`src/rtl/host_mmio_monitor.sv`:
```
// Host MMIO monitor: console FIFOs, finish/exit-code capture and a retirement watchdog.
// Optional cycle counter is built when HOST_MON_CYCLE_CNT_EN is defined.
module host_mmio_monitor #(
  parameter int              XLEN         = 32,
  parameter int              NUM_CHAN     = 2,
  parameter logic [XLEN-1:0] CONSOLE_BASE = 32'h0020_0000,
  parameter logic [XLEN-1:0] FINISH_ADDR  = 32'h1000_0000,
  parameter int              FIFO_DEPTH   = 8,
  parameter int              WDT_WIDTH    = 32
) (
  input  logic                  clk,
  input  logic                  rstn,
  input  logic                  st_valid,
  input  logic [XLEN-1:0]       st_addr,
  input  logic [XLEN-1:0]       st_data,
  input  logic                  retire,
  input  logic [WDT_WIDTH-1:0]  wdt_limit,
  output logic [NUM_CHAN-1:0]   con_valid,
  output logic [8*NUM_CHAN-1:0] con_data,
  input  logic [NUM_CHAN-1:0]   con_ready,
  output logic [NUM_CHAN-1:0]   con_overflow,
  output logic                  finish,
  output logic [XLEN-1:0]       exit_code,
  output logic                  hang,
  output logic [31:0]           cycle_count
);
  localparam int AW = $clog2(FIFO_DEPTH);
  localparam int PW = AW + 1;

  typedef enum logic [1:0] {
    RUN   = 2'd0,
    DRAIN = 2'd1,
    DONE  = 2'd2,
    HUNG  = 2'd3
  } state_t;

  state_t                r_state;
  state_t                w_state_nxt;
  logic [PW-1:0]         r_wr [NUM_CHAN];
  logic [PW-1:0]         r_rd [NUM_CHAN];
  logic [PW-1:0]         w_rd_nxt [NUM_CHAN];
  logic [7:0]            r_mem [NUM_CHAN][FIFO_DEPTH];
  logic [NUM_CHAN-1:0]   w_push;
  logic [NUM_CHAN-1:0]   w_pop;
  logic [NUM_CHAN-1:0]   w_full;
  logic [NUM_CHAN-1:0]   w_empty;
  logic [NUM_CHAN-1:0]   w_accept;
  logic                  w_all_empty;
  logic                  w_finish_st;
  logic                  w_expire;
  logic [WDT_WIDTH-1:0]  r_wdt;
  logic [NUM_CHAN-1:0]   r_con_valid;
  logic [8*NUM_CHAN-1:0] r_con_data;
  logic [NUM_CHAN-1:0]   r_ovf;
  logic [XLEN-1:0]       r_exit;

  // Address decode and FIFO status; fullness uses pre-pop pointers so a full FIFO drops the push.
  always_comb begin
    w_finish_st = st_valid && (st_addr == FINISH_ADDR);
    for (int k = 0; k < NUM_CHAN; k++) begin
      w_push[k]   = st_valid && (r_state == RUN) &&
                    (st_addr == (CONSOLE_BASE + (XLEN'(k) << 2)));
      w_empty[k]  = (r_wr[k] == r_rd[k]);
      w_full[k]   = (r_wr[k][AW] != r_rd[k][AW]) && (r_wr[k][AW-1:0] == r_rd[k][AW-1:0]);
      w_accept[k] = w_push[k] && !w_full[k];
      w_pop[k]    = r_con_valid[k] && con_ready[k];
      w_rd_nxt[k] = r_rd[k] + PW'(w_pop[k]);
    end
    w_all_empty = &w_empty;
    w_expire    = (wdt_limit != '0) && (r_wdt >= wdt_limit) && !retire;
  end

  always_comb begin
    w_state_nxt = r_state;
    case (r_state)
      RUN: begin
        if (w_finish_st) begin
          w_state_nxt = DRAIN;
        end else if (w_expire) begin
          w_state_nxt = HUNG;
        end else begin
          w_state_nxt = RUN;
        end
      end
      DRAIN: begin
        if (w_all_empty) begin
          w_state_nxt = DONE;
        end else begin
          w_state_nxt = DRAIN;
        end
      end
      DONE:    w_state_nxt = DONE;
      HUNG:    w_state_nxt = HUNG;
      default: w_state_nxt = RUN;
    endcase
  end

  always_ff @(posedge clk) begin
    if (!rstn) begin
      r_state <= RUN;
      r_exit  <= '0;
    end else begin
      r_state <= w_state_nxt;
      if ((r_state == RUN) && w_finish_st) begin
        r_exit <= st_data;
      end
    end
  end

  // Watchdog counts only in RUN; retire clears it and has priority over expiry.
  always_ff @(posedge clk) begin
    if (!rstn) begin
      r_wdt <= '0;
    end else if (r_state == RUN) begin
      if (retire) begin
        r_wdt <= '0;
      end else if (r_wdt != '1) begin
        r_wdt <= r_wdt + WDT_WIDTH'(1);
      end
    end
  end

  always_ff @(posedge clk) begin
    for (int k = 0; k < NUM_CHAN; k++) begin
      if (w_accept[k]) begin
        r_mem[k][r_wr[k][AW-1:0]] <= st_data[7:0];
      end
    end
  end

  // Output stage holds the FIFO head; a new push shows one cycle later, a pop advances it at once.
  always_ff @(posedge clk) begin
    if (!rstn) begin
      for (int k = 0; k < NUM_CHAN; k++) begin
        r_wr[k] <= '0;
        r_rd[k] <= '0;
      end
      r_con_valid <= '0;
      r_con_data  <= '0;
      r_ovf       <= '0;
    end else begin
      for (int k = 0; k < NUM_CHAN; k++) begin
        if (w_accept[k]) begin
          r_wr[k] <= r_wr[k] + PW'(1);
        end
        r_rd[k]              <= w_rd_nxt[k];
        r_ovf[k]             <= r_ovf[k] | (w_push[k] & w_full[k]);
        r_con_valid[k]       <= (r_wr[k] != w_rd_nxt[k]);
        r_con_data[8*k +: 8] <= (r_wr[k] != w_rd_nxt[k]) ? r_mem[k][w_rd_nxt[k][AW-1:0]] : 8'h00;
      end
    end
  end

  assign con_valid    = r_con_valid;
  assign con_data     = r_con_data;
  assign con_overflow = r_ovf;
  assign finish       = (r_state == DONE);
  assign hang         = (r_state == HUNG);
  assign exit_code    = r_exit;

`ifdef HOST_MON_CYCLE_CNT_EN
  logic [31:0] r_cycle;

  always_ff @(posedge clk) begin
    if (!rstn) begin
      r_cycle <= 32'h0;
    end else if (((r_state == RUN) || (r_state == DRAIN)) && (r_cycle != 32'hFFFF_FFFF)) begin
      r_cycle <= r_cycle + 32'h1;
    end
  end

  assign cycle_count = r_cycle;
`else
  assign cycle_count = 32'h0;
`endif

endmodule

```
`config.mk`:
```
export PLATFORM = ihp-sg13g2
export DESIGN_NAME = host_mmio_monitor
export DESIGN_NICKNAME = d
export VERILOG_FILES = /design/src/rtl/host_mmio_monitor.sv
export SDC_FILE = /design/constraint.sdc
export NUM_CORES = 1
export LEC_CHECK = 0
export ABC_AREA = 1
export ABC_CLOCK_PERIOD_IN_PS = 3200
export BUFFER_PORTS_ARGS = -buffer_cell sg13g2_buf_2
export CAP_MARGIN = 20
export CORE_MARGIN = 20
export CORE_UTILIZATION = 30
export CTS_CLUSTER_SIZE = 5
export DETAILED_ROUTE_END_ITERATION = 16
export PLACE_DENSITY = 0.51
export SYNTH_ARGS = -nofsm -noshare
export SYNTH_HDL_FRONTEND = slang
export SYNTH_SLANG_ARGS = --single-unit
export TNS_END_PERCENT = 1
```
`constraint.sdc`:
```
create_clock -name clk -period 3.2 [get_ports clk]
set_input_delay 0.32 -clock clk [delete_from_list [all_inputs] [get_ports clk]]
set_output_delay 0.32 -clock clk [all_outputs]
set_load 0.02 [all_outputs]
```
==> results of run 1 <==
==> logic make-up after synthesis <==
family	after synthesis	synth area share (%)
and+or+nand+nor	638	24.4
buffers and inverters	282	8.90
xor gates and xnor gates	20	1.32
muxes	16	1.32
other	2	0.0659
AOI/OAI and AO/OA	305	12.9
DFF	230	51.1
==> how the worst max path moves through the flow <==
stage / endpoint / slack (ns) / cells past startpoint
5_1_grt: r_wdt[8] / -0.003 / 21
2_1_floorplan: r_wdt[1] / 0.73 / 19
3_5_place_dp: r_wdt[1] / 0.18 / 18
6_report: r_wdt[1] / 0.26 / 21
3_3_place_gp: r_wdt[1] / 0.27 / 18
4_1_cts: r_wdt[1] / 0.16 / 18
==> flip-flops by register name, summed over array words and instances (netlist names) <==
register      cells
con_overflow      2
con_valid         2
r_mem           128
r_state           2
r_rd              8
con_data         16
r_wr              8
exit_code        32
r_wdt            32
==> timing repair <==
action	in CTS	in global routing
setup buffers	0	5
resized for setup	0	0
endpoints found under the hold margin	0	0
setup endpoints to repair	0	27
==> routing by layer <==
layer | global-route usage (%) | vias to the layer above
Metal3 | 10.3 | 76
Metal1 | - | 5717
Metal5 | 0 | -
Metal2 | 14.5 | 4613
Metal4 | 0 | 0
==> cell type report <==
cell class	count	area, sq um
tie cells	262	1900
flip-flops and latches	230	11300
clock buffers	57	2390
multi-input cells	979	8790
repair buffers	281	2330
inverters	152	842
fillers	4609	44100
==> power breakdown <==
group / internal, mW / switching (mW)
logic: 0.0494 / 0.116
clock network: 2.37 / 1.02
registers: 3.90 / 0.000676
total: 6.32 / 1.14
==> layout by cell type (no fill, tap or decap), types with 30 or more instances in the layout <==
| cell type | instances |
|---|---|
| tielo | 32 |
| buf_1 | 119 |
| inv_1 | 150 |
| buf_2 | 162 |
| tiehi | 230 |
| a21oi_1 | 102 |
| nand2_1 | 234 |
| buf_16 | 48 |
| nor2_2 | 30 |
| a22oi_1 | 32 |
| nand3_1 | 116 |
| nor2_1 | 89 |
| dfrbpq_1 | 230 |
| nand2b_1 | 95 |
| o21ai_1 | 169 |
==> stage by stage <==
stage          hold slack, ns  cell area, sq um  cells  setup WS, ns
6_report                0.159             27500   1961         0.262
4_1_cts                 0.126             27500   1956         0.161
3_5_place_dp            0.280             25100   1899         0.183
2_1_floorplan           0.266             23900   1753         0.730
5_1_grt                 0.121             27500   1961      -0.00282
3_3_place_gp            0.275             25100   1899         0.272
==> tightest hold or removal path, stage by stage <==
cell and delay (ns):
buf_2 0.06, inv_1 0.03, a21oi_1 0.05
==> metrics.cfg, run 1 <==
[outcome]
status = complete, no violations

[floorplan]
io_pins = 188
dieWidth_um = 311
initial_utilization_pct = 30.8
taps = 0
die_height_um = 311
num_rows = 70
dieArea_sq_mm = 0.0967
core_sq_mm = 0.0716

[timing]
fin_tns_setup_ns = 0
hold_violations = 0
final.min_clock_period_ns = 2.94
post-route-period-util_pct = 91.8
finClkSkew_ns = 0.0104
drv_fanout = 0
tightest_slew_ns = 0.498
fmax_mhz = 340
relSlewSlack_pct = 80.1
setup_violations = 0
slew_viol_final = 0

[worst_setup_path]
arrival_ns = 3.14
cpPeakStageDelay_ns = 0.22
required_ns = 3.40
cp_slowest_cell = dfrbpq_1
rr_startpoint = r_wdt[1]
crit_start = r_wdt[1]
r2r-end = r_wdt[1]
ff2ff_path_depth = 21
crit_top_cell = nor3_2
setup.worst_path.class = register to register
cp-end-kind = register
cp_cell_sequence = nand2_2 -> nor3_2 -> nand4_1 -> buf_2 -> nor3_2 -> nand4_1 -> buf_2 -> nor3_2 -> nand3_1 -> nor3_2 -> nand3_1 -> nor3_2 -> nand4_1 -> buf_2 -> nor3_2 -> nand3_1 -> buf_1 -> buf_1 -> nand3_1 -> nand2_1 -> nor2_2
crit_family = simple AND/OR/NAND/NOR gates
path_max_fanout = 8
rrSetupSlack_ns = 0.26
start_kind = register
crit_buf_inv = 5

[placed_design]
place_congestion = 0.533
port_buffers = 155
dp.final_hpwl_mm = 36.5

[hold_path]
holdPathEnd = exit_code[28]
whs_path_depth = 3
min_from = st_data[28]
hold_path.class = input port to register

[final_layout]
diodes = 0
nNetsFinal = 2063
area_growth_pct = 24.9
fin_util_pct = 38.4
drive_above_1_share_pct = 13.2

[drt]
routedWlPerCell_um = 23.4
top_layer = Metal4
metal2_length_mm = 24.4
metal3_length_mm = 21.0
vias = 10400
viasPerCell = 5.31
wl_mm = 45.9
dr_wl_metal4_um = 517
drcViolationCount = 0
first_pass_iters = 4
drt_iter0_drc = 325
ant_nets = 0

[logic_synthesis]
yosys.area.top_type = dfrbpq_1
seq_area_frac_synth_pct = 51.1
synth.distinct_cells = 33
yosysWarnings = 1
synth_top_cells_by_area = dfrbpq_1 (51%), nand2_1 (7.7%), o21ai_1 (7.0%)
netlist_area_sq_mm = 0.0220
netlist.area_leader.share_pct = 51.1
synthMostInstantiatedCell = nand2_1
ys_ff_latch = 230
synthCells = 1493
ys_dominant_reg_cell = dfrbpq_1
netlist_top_cells_count = nand2_1 (234), dfrbpq_1 (230), o21ai_1 (169)
avgSynthCellArea_sq_um = 14.8

[job]
cap_viol_max_count = 0

[clock_network]
cts_tree = done
clk_path_buf_depth = 3
cts-root-buf = buf_8
clock_latency_ns = 0.32
clk_pin_slew_ns = 0.02
htree_levels = 3
cts_buffers = 55
cts_sinks = 230
holdBufCountCts = 0

[global_route]
globalRouteTotalUtil_pct = 6.12
first_global_vias = 10800
grt_pass1_wl_mm = 71.3
grt-ovfl-total = 0
grt_max_degree = 9
antenna_found_initial = 0

[pwr]
peakVddDrop_v = 0.00877
power_leakage_nw = 2880
powerDensity_mw_per_mm2 = 271
power_mw = 7.46

Note: power is estimated with default switching activity, not from simulation.
==> run 2: changes to the inputs <==
- CORE_UTILIZATION: 30 -> 50
- PLACE_DENSITY: 0.51 -> 0.76
==> metrics.cfg, run 2 (synthesis results as in run 1) <==
[outcome]
status = complete, no violations

[pwr]
peakVddDrop_v = 0.00583  ; -34%
power_leakage_nw = 1110  ; -61%
powerDensity_mw_per_mm2 = 270  ; -0.47%

[clock_network]
cts-root-buf = buf_8
cts_sinks = 230  ; unchanged
htree_levels = 3  ; unchanged
clock_latency_ns = 0.31  ; about the same
clk_pin_slew_ns = 0.02  ; about the same
cts_resized = 0  ; unchanged
clk_path_buf_depth = 3  ; unchanged
cts_tree = done
cts_buffers = 55  ; unchanged
holdBufCountCts = 0  ; unchanged

[final_layout]
area_growth_pct = 24.8  ; about the same
drive_above_1_share_pct = 12.9  ; -0.29 points
diodes = 0  ; unchanged
final_common_cell = nand2_1
nNetsFinal = 2060  ; -0.15%
instances_no_fill = 1958  ; -0.15%
largest_register_ffs = 128  ; unchanged
fin_area_sq_mm = 0.0275  ; about the same
layout.cells.most_common_list = nand2_1 (234), dfrbpq_1 (230), tiehi (230), o21ai_1 (169), buf_2 (155)

[drt]
routedWlPerCell_um = 22.7  ; -2.9%
drt_iter0_drc = 623  ; +92%
ant_nets = 0  ; unchanged
viasPerCell = 5.44  ; +2.6%
vias = 10700  ; +2.5%
wl_mm = 44.5  ; -3.1%
drcViolationCount = 0  ; unchanged
first_pass_iters = 4  ; unchanged

[floorplan]
io_pins = 188  ; unchanged
core_sq_mm = 0.0428  ; -40%
dieArea_sq_mm = 0.0625  ; -35%
initial_utilization_pct = 51.5  ; +21 points
num_rows = 54  ; -23%
taps = 0  ; unchanged
dieWidth_um = 250  ; -20%
die_height_um = 250  ; -20%

[timing]
whs_ns = 0.171  ; +0.0120 ns
final.min_clock_period_ns = 2.90  ; -0.0341 ns
rsz0062_at_grt = false
drv_fanout = 0  ; unchanged
relSlewSlack_pct = 84.9  ; +4.7 points
fmax_mhz = 344  ; +1.2%
hold_violations = 0  ; unchanged
fin_tns_setup_ns = 0  ; unchanged
finClkSkew_ns = 0.00485  ; -0.00558 ns
post-route-period-util_pct = 90.8  ; -1.1 points
tightest_slew_ns = 0.380  ; -0.118 ns
setup_violations = 0  ; unchanged
slew_viol_final = 0  ; unchanged

[global_route]
grt_max_degree = 9  ; unchanged
grt_pass1_wl_mm = 69.4  ; -2.6%
globalRouteTotalUtil_pct = 9.29  ; +3.2 points
grt-ovfl-total = 0  ; unchanged
first_global_vias = 10600  ; -2.0%
antenna_found_initial = 0  ; unchanged

[placed_design]
placed_area_sq_mm = 0.0251  ; -0.12%
port_buffers = 155  ; unchanged
dp.final_hpwl_mm = 34.8  ; -4.8%
place_congestion = 0.510  ; -4.3%
dp.cells = 1896  ; -0.16%

[worst_setup_path]
setup.worst_path.class = register to register
required_ns = 3.38  ; -0.02 ns
crit_start = r_wdt[1]
cp-end-kind = register
start_kind = register
arrival_ns = 3.09  ; -0.05 ns
rr_startpoint = r_wdt[1]
path_max_fanout = 8  ; unchanged

[hold_path]
min_from = st_data[30]
hold_path.class = input port to register

[job]
cap_viol_max_count = 0  ; unchanged

-- run 2: critical path, stage by stage (launching register included) --
cell      delay (ns)
dfrbpq_1        0.22
nand2_2         0.10
nor3_2          0.10
nand4_1         0.11
buf_4           0.11
nor3_2          0.08
nand4_1         0.23
nor3_2          0.16
nand3_1         0.20
nor3_2          0.13
nand3_1         0.15
nor3_2          0.17
nand4_1         0.18
nor3_2          0.14
nand3_1         0.14
buf_1           0.18
buf_1           0.18
nand3_1         0.06
nand2_1         0.06
nor2_1          0.07
-- run 2: what timing repair did --
item / in CTS / in global routing
hold endpoints to repair: 0 / 0
setup buffers: 0 / 5
setup endpoints to repair: 0 / 27
-- run 2: metrics by stage --
stage | setup slack (ns) | total power, mW | util, %
after floorplan | 0.730 | 4.02 | -
after global placement | 0.358 | 4.09 | 58.5
after detailed placement | 0.195 | 4.09 | 58.5
after CTS | 0.180 | 7.44 | 64.1
after global routing | 0.00919 | 7.59 | 64.2
final | 0.296 | 7.41 | 64.2
-- run 2: where the power goes --
part / internal [mW] / switching [mW] / total (mW)
Clock: 2.37 / 0.977 / 3.35
Combinational: 0.0490 / 0.120 / 0.169
Sequential: 3.90 / 0.000714 / 3.90
Total: 6.32 / 1.10 / 7.41
-- run 2: layout make-up --
cell class                      instances  area, sq um
Tie cell                              262         1900
Multi-Input combinational cell        979         8790
Inverter                              152          842
Clock buffer                           57         2390
Fill cell                            2193        15300
Timing Repair Buffer                  278         2310
Sequential cell                       230        11300
-- run 2: final timing paths --
kind | to | slack, ns | depth (start not counted)
max | r_wdt[7] | 0.30 | 19
min | exit_code[30] | 0.17 | 3
max reg2reg | r_wdt[7] | 0.30 | 19
min reg2reg | r_mem[0][55] | 0.28 | 2
-- run 2: routing by layer --
metal   global-route usage [%]  vias to the layer above  wire [um]
Metal1                       -                     5724          -
Metal3                    14.0                      219      19000
Metal5                       0                        -          3
Metal4                  0.0280                        3       1290
Metal2                    24.2                     4715      24200
==> run 3: changes to the inputs <==
- PLACE_DENSITY: 0.76 -> default
- PLACE_DENSITY_LB_ADDON: default -> 0.3
==> metrics.cfg, run 3 (synthesis results as in run 1) <==
[outcome]
status = complete, no violations

[drt]
vias = 10600  ; -0.25%
drt_iter0_drc = 592  ; -5.0%
ant_nets = 0  ; unchanged
wl_mm = 44.5  ; about the same
viasPerCell = 5.43  ; -0.25%
drcViolationCount = 0  ; unchanged
routedWlPerCell_um = 22.7  ; about the same
first_pass_iters = 4  ; unchanged

[final_layout]
drive_above_1_share_pct = 13.0  ; +0.10 points
largest_register_ffs = 128  ; unchanged
final_common_cell = nand2_1
area_growth_pct = 24.9  ; about the same
final.fill_count = 2194  ; +0.046%
nNetsFinal = 2060  ; unchanged
fin_util_pct = 64.3  ; about the same
fin_area_sq_mm = 0.0275  ; about the same
diodes = 0  ; unchanged
layout.cells.most_common_list = nand2_1 (234), dfrbpq_1 (230), tiehi (230), o21ai_1 (169), buf_2 (156)

[global_route]
antenna_found_initial = 0  ; unchanged
grt_max_degree = 9  ; unchanged
globalRouteTotalUtil_pct = 9.27  ; -0.017 points
grt_pass1_wl_mm = 69.6  ; +0.28%
grt-ovfl-total = 0  ; unchanged
first_global_vias = 10900  ; +2.6%

[timing]
drv_fanout = 0  ; unchanged
fin_tns_setup_ns = 0  ; unchanged
rsz0062_at_grt = false
tightest_slew_ns = 0.652  ; +0.272 ns
relSlewSlack_pct = 74.0  ; -11 points
fmax_mhz = 344  ; about the same
slew_viol_final = 0  ; unchanged
hold_violations = 0  ; unchanged
whs_ns = 0.166  ; -0.00464 ns
final.min_clock_period_ns = 2.91  ; +0.00252 ns
finClkSkew_ns = 0.0163  ; +0.0115 ns
post-route-period-util_pct = 90.8  ; about the same
setup_violations = 0  ; unchanged

[clock_network]
cts_buffers = 55  ; unchanged
clock_latency_ns = 0.32  ; about the same
clk_path_buf_depth = 3  ; unchanged
cts_tree = done
clk_pin_slew_ns = 0.02  ; about the same
htree_levels = 3  ; unchanged
cts-root-buf = buf_8
cts_resized = 0  ; unchanged
holdBufCountCts = 0  ; unchanged
cts_sinks = 230  ; unchanged
postCtsSetupBuffers = 0  ; unchanged

[pwr]
power.net_switching_mw = 1.11  ; +1.5%
power_mw = 7.43  ; +0.23%
p_comb_share_pct = 2.3  ; about the same
p_int_mw = 6.32  ; about the same
peakVddDrop_v = 0.00632  ; +8.5%
power.share.clock_pct = 45.3  ; +0.2 points
p_sw_share_pct = 15.0  ; +0.19 points
sequentialPowerShare_pct = 52.5  ; about the same
powerDensity_mw_per_mm2 = 270  ; +0.16%
power_leakage_nw = 1110  ; about the same

[worst_setup_path]
setup.worst_path.class = register to register
cp-endpoint = r_wdt[19]
path_max_fanout = 8  ; unchanged
crit_start = r_wdt[1]
required_ns = 3.39  ; about the same
start_kind = register
r2r-end = r_wdt[19]
rr_startpoint = r_wdt[1]
ff2ff_path_depth = 19  ; unchanged
cp-end-kind = register
rrSetupSlack_ns = 0.29  ; about the same
arrival_ns = 3.10  ; about the same

[placed_design]
placed_area_sq_mm = 0.0251  ; +0.16%
dp.final_hpwl_mm = 34.6  ; -0.47%
port_buffers = 155  ; unchanged
place_congestion = 0.492  ; -3.5%

[floorplan]
taps = 0  ; unchanged
dieArea_sq_mm = 0.0625  ; unchanged
die_height_um = 250  ; unchanged
num_rows = 54  ; unchanged
initial_utilization_pct = 51.5  ; unchanged
core_sq_mm = 0.0428  ; unchanged
dieWidth_um = 250  ; unchanged
io_pins = 188  ; unchanged

[hold_path]
hold_path.class = input port to register
whs_path_depth = 3  ; unchanged

[job]
cap_viol_max_count = 0  ; unchanged

run 3: cell types whose count changed in the layout (fill, tap and decap cells not counted):
cell   change
buf_1      -2
buf_2      +1
buf_8      +1
run 3: area by class of cell:
| type | count | area (sq um) | area share [%] |
|---|---|---|---|
| flip-flops and latches | 230 | 11300 | 40.9 |
| multi-input cells | 979 | 8790 | 31.9 |
| clock buffers | 57 | 2390 | 8.68 |
| repair buffers | 278 | 2320 | 8.45 |
| tie cells | 262 | 1900 | 6.91 |
| inverters | 152 | 842 | 3.06 |
run 3: metal layers:
layer   vias up  global-route usage (%)  wire length, um
Metal4        2                   0.126             1110
Metal2     4719                    23.6            24100
Metal1     5709                       -                -
Metal3      204                    14.3            19300
Metal5        -                       0               12
run 3: worst min-delay path by stage:
| stage | startpoint | endpoint |
|---|---|---|
| floorplan | r_mem[0][0] | r_mem[0][0] |
| global placement | r_mem[0][97] | r_mem[0][97] |
| detailed placement | r_mem[0][94] | r_mem[0][94] |
| CTS | st_data[23] | exit_code[23] |
| global route | st_data[11] | exit_code[11] |
| finish | st_data[23] | exit_code[23] |
run 3: power groups by stage:
| stage | registers (mW) | clock network [mW] | logic, mW |
|---|---|---|---|
| global placement | 3.93 | 0 | 0.158 |
| global route | 3.90 | 3.50 | 0.189 |
| finish | 3.90 | 3.36 | 0.168 |
| floorplan | 3.93 | 0 | 0.0961 |
| detailed placement | 3.93 | 0 | 0.161 |
| CTS | 3.90 | 3.39 | 0.161 |
run 3: per-stage QoR:
step	setup WS, ns	std cells
2_1_floorplan	0.730	1753
4_1_cts	0.222	1956
5_1_grt	0.0457	1958
3_3_place_gp	0.432	1899
6_report	0.293	1958
3_5_place_dp	0.233	1899
run 3: critical path, cell delays in order (launching register included):
cell and delay, ns:
dfrbpq_1 0.22, nand2_2 0.10, nor3_2 0.10, nand4_1 0.11
buf_4 0.11, nor3_2 0.09, nand4_1 0.18, nor3_2 0.14
nand3_1 0.16, nor3_2 0.14, nand3_1 0.21, nor3_2 0.18
nand4_1 0.21, nor3_2 0.15, nand3_1 0.14, buf_1 0.17
buf_1 0.17, nand3_1 0.07, nand2_1 0.06, nor2_1 0.06
